===== config.mk =====
export PLATFORM = ihp-sg13g2
export DESIGN_NAME = data_memory_cache_port
export DESIGN_NICKNAME = d
export VERILOG_FILES = /design/src/rtl/data_memory_cache_port.sv
export SDC_FILE = /design/constraint.sdc
export NUM_CORES = 1
export LEC_CHECK = 0
export CAP_MARGIN = 15
export CORE_MARGIN = 30
export CORE_UTILIZATION = 30
export CTS_CLUSTER_DIAMETER = 120
export DETAILED_ROUTE_END_ITERATION = 10
export DONT_BUFFER_PORTS = 1
export MAX_ROUTING_LAYER = Metal4
export PLACE_DENSITY_LB_ADDON = 0.15
export SLEW_MARGIN = 30
export SYNTH_ARGS = -nofsm -noshare
export SYNTH_HDL_FRONTEND = slang
export SYNTH_SLANG_ARGS = --single-unit

===== constraint.sdc =====
create_clock -name clk -period 1.3 [get_ports clk]
set_input_delay 0.26 -clock clk [delete_from_list [all_inputs] [get_ports clk]]
set_output_delay 0.26 -clock clk [all_outputs]
set_load 0.02 [all_outputs]

===== src/rtl/data_memory_cache_port.sv =====
// Request/response front end for the cache data-memory array: one access at a time,
// registered responses, byte-masked writes performed as read-modify-write.

package cache;
    localparam int DATA_W  = 32;
    localparam int INDEX_W = 32;

    typedef logic [DATA_W-1:0] cache_data_t;

    typedef struct packed {
        logic               we;
        logic [INDEX_W-1:0] index;
    } cache_req_t;
endpackage

module data_memory_cache_port #(
    parameter  int size = 1024,
    localparam int IW   = $clog2(size),
    localparam int NB   = $bits(cache::cache_data_t) / 8
) (
    input  logic                clk,
    input  logic                rst_n,

    input  logic                req_valid,
    output logic                req_ready,
    input  logic [IW-1:0]       req_index,
    input  logic                req_we,
    input  logic [NB-1:0]       req_be,
    input  cache::cache_data_t  req_wdata,

    output logic                resp_valid,
    input  logic                resp_ready,
    output cache::cache_data_t  resp_rdata,

    output cache::cache_req_t   data_req,
    output cache::cache_data_t  data_write,
    input  cache::cache_data_t  data_read
);

    typedef enum logic {
        IDLE  = 1'b0,
        MERGE = 1'b1
    } state_t;

    localparam logic [NB-1:0] BE_FULL = '1;
    localparam logic [IW:0]   SIZE_W  = (IW + 1)'(size);

    state_t             state;
    logic [IW-1:0]      hold_index;
    cache::cache_data_t merged_q;
    cache::cache_data_t merged_d;

    logic in_range;
    logic accept;
    logic full_wr;
    logic part_wr;

    assign in_range = ({1'b0, req_index} < SIZE_W);

    // NOTE: rst_n gates ready so no request (and no array write) can slip through while reset is held.
    assign req_ready = rst_n && (state == IDLE) && (!resp_valid || resp_ready);
    assign accept    = req_valid && req_ready;
    assign full_wr   = req_we && (req_be == BE_FULL);
    assign part_wr   = req_we && (req_be != '0) && !full_wr;

    // NOTE: every output of an always_comb block gets a default first, so no latch is inferred.
    always_comb begin
        merged_d = data_read;
        for (int b = 0; b < NB; b++) begin
            if (req_be[b]) merged_d[8*b +: 8] = req_wdata[8*b +: 8];
        end
    end

    always_comb begin
        data_req   = '0;
        data_write = req_wdata;
        if (state == MERGE) begin
            data_req.index = cache::INDEX_W'(hold_index);
            data_req.we    = 1'b1;
            data_write     = merged_q;
        end else begin
            data_req.index = cache::INDEX_W'(req_index);
            data_req.we    = accept && full_wr && in_range;
        end
    end

    always_ff @(posedge clk or negedge rst_n) begin
        if (!rst_n) begin
            state      <= IDLE;
            hold_index <= '0;
            merged_q   <= '0;
            resp_valid <= 1'b0;
            resp_rdata <= '0;
        end else begin
            // NOTE: non-blocking, last assignment wins: a load below overrides this drain.
            if (resp_valid && resp_ready) resp_valid <= 1'b0;

            case (state)
                IDLE: begin
                    if (accept) begin
                        if (!in_range) begin
                            resp_valid <= 1'b1;
                            resp_rdata <= '0;
                        end else if (part_wr) begin
                            state      <= MERGE;
                            hold_index <= req_index;
                            merged_q   <= merged_d;
                        end else begin
                            resp_valid <= 1'b1;
                            resp_rdata <= full_wr ? req_wdata : data_read;
                        end
                    end
                end
                MERGE: begin
                    state      <= IDLE;
                    resp_valid <= 1'b1;
                    resp_rdata <= merged_q;
                end
                default: state <= IDLE;
            endcase
        end
    end

endmodule


# Yosys cells after proc, flatten, opt, wreduce, memory -nomap -nowiden
# Cells that the tools add are included.
dict set report op_classes {
  bitwise_logic 1
  eq_ne 3
  reduce_logical 14
  mux 17
}
# op n
set ops {}
lappend ops {{$mux 32} 4}
lappend ops {{$pmux 32 s2} 1}
lappend ops {{$mux 33} 1}
lappend ops {{$mux 8} 4}
lappend ops {{$logic_and 1x1->1} 8}
lappend ops {{$mux 1} 5}
lappend ops {{$eq 4x4->1 const B} 1}
lappend ops {{$ne 2x2->1 const B} 2}
lappend ops {{$pmux 1 s2} 2}
lappend ops {{$reduce_bool 4->1} 1}
lappend ops {{$reduce_and 3->1} 1}
lappend ops {{$logic_not 1->1} 2}
lappend ops {{$reduce_and 2->1} 1}
lappend ops {{$logic_or 1x1->1} 1}
lappend ops {{$not 1->1} 1}
dict set report word_totals {
  inputBits 83
  wordCells 40
  ff_bits 76
  output_inout_bits 99
}

# Depth between registers and ports, before layout
dict set report logic_depth {
  word_depth 7
  ltp_mapped 7
}

# Least setup slack after synthesis
# OpenSTA, ideal clock, no wires.
dict set report synth_timing {
  kind {register to output}
  start {reg state}
  end {out data_req[2] in the netlist's numbering}
  path_stages_with_launch 5
  path_slack_ns 0.207
  arrival_time_ns 0.833
  path_cell_list {dfrbpq_1 buf_16 buf_1 buf_2 mux2_1}
}
# element line
set synth_rtl {}
lappend synth_rtl {{start, declared} 48} ;# state_t state;
lappend synth_rtl {{start signal, assigned} 89} ;# state <= IDLE;
lappend synth_rtl {{start signal, assigned} 105} ;# state <= MERGE;
lappend synth_rtl {{start signal, assigned} 115} ;# state <= IDLE;
lappend synth_rtl {{end, declared} 35} ;# output cache::cache_req_t data_req,

==> impl_metrics.prom <==
# TYPE chip_impl_metric gauge
chip_impl_info{name="outcome",value="finished with violations"} 1
chip_impl_info{name="violations",value="max-fanout violations, negative setup slack"} 1
chip_impl_metric{name="die_width",unit="um"} 232
chip_impl_metric{name="ios",unit=""} 182
chip_impl_metric{name="synth_seq_area_share",unit="%"} 41.9
chip_impl_metric{name="wire_length_of_the_first_global_routing_pass",unit="mm"} 33.1
chip_impl_metric{name="r2r_cells",unit=""} 9
chip_impl_metric{name="cts_max_path_bufs",unit=""} 2
chip_impl_info{name="crit_path_top_delay_cell",value="sg13g2_dfrbpq_1"} 1
chip_impl_metric{name="numClockSinks",unit=""} 76
chip_impl_metric{name="path_max_fanout",unit=""} 4
chip_impl_info{name="tritoncts_clock_tree",value="built"} 1
chip_impl_metric{name="htree_levels",unit=""} 4
chip_impl_metric{name="fin_skew",unit="ns"} 0.00253
chip_impl_metric{name="drt-vias-per-instance",unit=""} 6.77
chip_impl_metric{name="register_to_register_setup_slack",unit="ns"} 0.03
chip_impl_info{name="most_used_cells_in_the_layout_excluding_fill_and_tap_cells",value="sg13g2_mux2_1 (107), sg13g2_dfrbpq_1 (75), sg13g2_mux2_2 (41)"} 1
chip_impl_metric{name="power-per-cell-area",unit="nW/um^2"} 824
chip_impl_metric{name="final_hold_viol_count",unit=""} 0
chip_impl_metric{name="ir_worst_vdd",unit="V"} 0.00661
chip_impl_metric{name="syn_area_per_cell",unit="sq um"} 19.2
chip_impl_metric{name="post-route-period-util",unit="%"} 101
chip_impl_info{name="grt_setup_unrepaired",value="yes"} 1
chip_impl_metric{name="slowest_delay",unit="ns"} 0.18
chip_impl_metric{name="vias",unit=""} 3480
chip_impl_metric{name="clk-insertion-delay-late",unit="ns"} 0.30
chip_impl_metric{name="floorplan.die.height",unit="um"} 232
chip_impl_metric{name="synth.cell_area",unit="sq um"} 8890
chip_impl_metric{name="setup_total_negative_slack",unit="ns"} -0.0116
chip_impl_info{name="timing.setup.critical_path_class",value="flip-flop to output port"} 1
chip_impl_metric{name="grt_pass1_vias",unit=""} 3704
chip_impl_metric{name="cts_inserted_buffers",unit=""} 17
chip_impl_metric{name="drt_drc_violations_left",unit=""} 0
chip_impl_metric{name="starting_utilization_of_the_core_area",unit="%"} 30.4
chip_impl_metric{name="maxSlewViolCount",unit=""} 0
chip_impl_metric{name="syn2layout_area_growth",unit="%"} 13.1
chip_impl_metric{name="final_core_util",unit="%"} 34.4
chip_impl_info{name="layout.cells.most_common",value="sg13g2_mux2_1"} 1
chip_impl_metric{name="post_route_cells_drive_above_1_share",unit="%"} 20.0
chip_impl_metric{name="io_buffer_count",unit=""} 0
chip_impl_info{name="critical_register_to_register_path_endpoint",value="merged_q[20]$_DFFE_PN0P_"} 1
chip_impl_info{name="kind_of_cell_adding_the_most_delay_to_the_critical_path",value="simple AND/OR/NAND/NOR gates"} 1
chip_impl_metric{name="tap_cells",unit=""} 0
chip_impl_metric{name="placeableCoreArea",unit="sq um"} 29200
chip_impl_metric{name="fill_cells",unit=""} 1835
chip_impl_metric{name="die-area",unit="sq um"} 53900
chip_impl_metric{name="seq_area",unit="sq um"} 3720
chip_impl_metric{name="syn_inst",unit=""} 463
chip_impl_info{name="crit_end_element",value="output port"} 1
chip_impl_metric{name="floorplan.rows",unit=""} 45
chip_impl_info{name="crit_chain",value="nand2b_1 -> nand4_1 -> buf_1 -> o21ai_1 -> buf_2"} 1
chip_impl_metric{name="timing.critical_path.required",unit="ns"} 1.04
chip_impl_metric{name="ant_cells",unit=""} 0
chip_impl_metric{name="detailedPlacementHpwl",unit="mm"} 18.5
chip_impl_metric{name="period_minus_slack",unit="ns"} 1.31
chip_impl_info{name="cp-startpoint",value="resp_valid$_DFF_PN0_"} 1
chip_impl_metric{name="synth.ff_latch_count",unit=""} 76
chip_impl_metric{name="worst-path-buf-inv",unit=""} 2
chip_impl_metric{name="clk_pin_slew",unit="ns"} 0.03
chip_impl_metric{name="fanout_violations",unit=""} 1
chip_impl_metric{name="post_synth_num_cell_types",unit=""} 23
chip_impl_metric{name="grt_antenna_before_repair",unit=""} 0
chip_impl_metric{name="power_leakage",unit="nW"} 1280
chip_impl_metric{name="ant_nets",unit=""} 0
chip_impl_metric{name="drt_iter0_drc",unit=""} 209
chip_impl_metric{name="num-nets-final",unit=""} 595
chip_impl_metric{name="grt_usage",unit="%"} 8.03
chip_impl_info{name="start_kind",value="flip-flop"} 1
chip_impl_metric{name="fmaxAchievable",unit="MHz"} 762
chip_impl_metric{name="ys_warn_count",unit=""} 1
chip_impl_metric{name="postLayoutSetupSlackWorst",unit="ns"} -0.0116
chip_impl_metric{name="routed_wire_length_per_instance",unit="um"} 45.9
chip_impl_info{name="cts_root_buffer",value="sg13g2_buf_8"} 1
chip_impl_metric{name="multi_input_comb_area",unit="sq um"} 4130
chip_impl_metric{name="routed_wl",unit="mm"} 23.6
chip_impl_metric{name="globalRoute.totalOverflow",unit=""} 0
chip_impl_metric{name="drt_pre_antenna_iters",unit=""} 4
chip_impl_metric{name="setup_viol",unit=""} 1
chip_impl_metric{name="maximum_number_of_pins_on_one_net_before_global_route_repair",unit=""} 78
chip_impl_metric{name="final_weighted_congestion_in_routability_driven_placement",unit=""} 0.732
chip_impl_metric{name="worstPathArrival",unit="ns"} 1.05
chip_impl_info{name="worstReg2RegStart",value="resp_valid$_DFF_PN0_"} 1
chip_impl_metric{name="max-cap-violations",unit=""} 0
chip_impl_info{name="holdCritPathClass",value="input pin to asynchronous set/reset pin"} 1
chip_impl_metric{name="tightest_slew",unit="ns"} 0.227
chip_impl_metric{name="slew-limit-headroom",unit="%"} 91.0
==> state kept, by name, indices dropped and copies added (netlist names) <==
signal / count
resp_valid: 1
state: 1
hold_index: 10
merged_q: 32
resp_rdata: 32
==> worst reg2reg max path, stage delays in order (launching register included) <==
cell             delay (ns)
sg13g2_dfrbpq_1        0.18
sg13g2_nand2b_1        0.07
sg13g2_nand4_1         0.17
sg13g2_buf_1           0.12
sg13g2_buf_2           0.08
sg13g2_nor2_2          0.11
sg13g2_buf_8           0.12
sg13g2_buf_2           0.08
sg13g2_buf_8           0.08
sg13g2_mux2_1          0.15
==> per-stage QoR <==
step | cells | area (sq um) | worst slack, ns | total power [mW] | hold slack (ns)
6_report | 514 | 10100 | -0.0116 | 8.29 | 0.0659
5_1_grt | 514 | 10100 | -0.106 | 8.64 | 0.0570
4_1_cts | 503 | 9720 | -0.0105 | 8.34 | 0.0664
3_5_place_dp | 476 | 8730 | -0.0128 | 5.60 | 0.312
3_3_place_gp | 476 | 8730 | 0.00962 | 5.59 | 0.309
2_1_floorplan | 484 | 9050 | 0.207 | 5.34 | 0.299
==> cell usage after synthesis, drive strengths merged <==
master	number	area [sq um]
buf	62	920
or4	1	14.5
mux2	148	2690
nor2	1	10.9
a21oi	33	305
o21ai	33	299
nand3	1	9.07
inv	34	187
and3	1	12.7
dfrbpq	76	3720
a22oi	32	347
nor2b	1	12.7
nand4	2	21.8
nand2b	1	9.07
and4	1	14.5
nand2	2	14.5
tielo	1	7.26
and2	33	299
==> what timing repair did <==
| item | CTS | global route |
|---|---|---|
| resized for setup | 51 | 34 |
| pin swaps | 1 | 2 |
| setup buffers | 7 | 16 |
| setup endpoints to repair | 38 | 82 |
| hold buffers | 0 | 0 |
==> final cells by class <==
cell class	instances	area share, %
timing repair buffer	71	10.8
inverter	34	1.86
multi-input combinational	290	41.1
tie	22	1.59
sequential	76	37.0
clock inverter	4	0.216
clock buffer	17	7.45
==> per-layer routing <==
layer | wire length (um) | part of all wire [%] | global-route usage (%) | up-vias
Metal3 | 11200 | 48 | 9.78 | 60
Metal4 | 511 | 2.2 | 0.0562 | 0
Metal1 | - | - | - | 1750
Metal2 | 11900 | 50 | 13.8 | 1670
Metal5 | 0 | 0 | - | -
==> where the power goes <==
| group | total, mW | internal (mW) | switching, mW |
|---|---|---|---|
| clock | 2.66 | 1.85 | 0.808 |
| combinational | 1.08 | 0.651 | 0.426 |
| sequential | 4.56 | 4.03 | 0.527 |
| total | 8.29 | 6.53 | 1.76 |
==> logic make-up after synthesis <==
family                 share of synthesized area [%]
buffers and inverters                           12.4
DFF                                             41.9
AOI/OAI and AO/OA                               10.7
muxes                                           30.2
other                                         0.0816
and+or+nand+nor                                 4.71
==> worst max path at each step <==
stage	to	slack [ns]	depth (start not counted)
3_5_place_dp	merged_q[11]$_DFFE_PN0P_	-0.01	6
3_3_place_gp	merged_q[11]$_DFFE_PN0P_	0.01	6
4_1_cts	data_write[21]	-0.01	3
6_report	data_req[32]	-0.01	5
2_1_floorplan	data_req[2]	0.21	4
5_1_grt	data_req[32]	-0.11	5
Power figures use the tool's default switching activity.
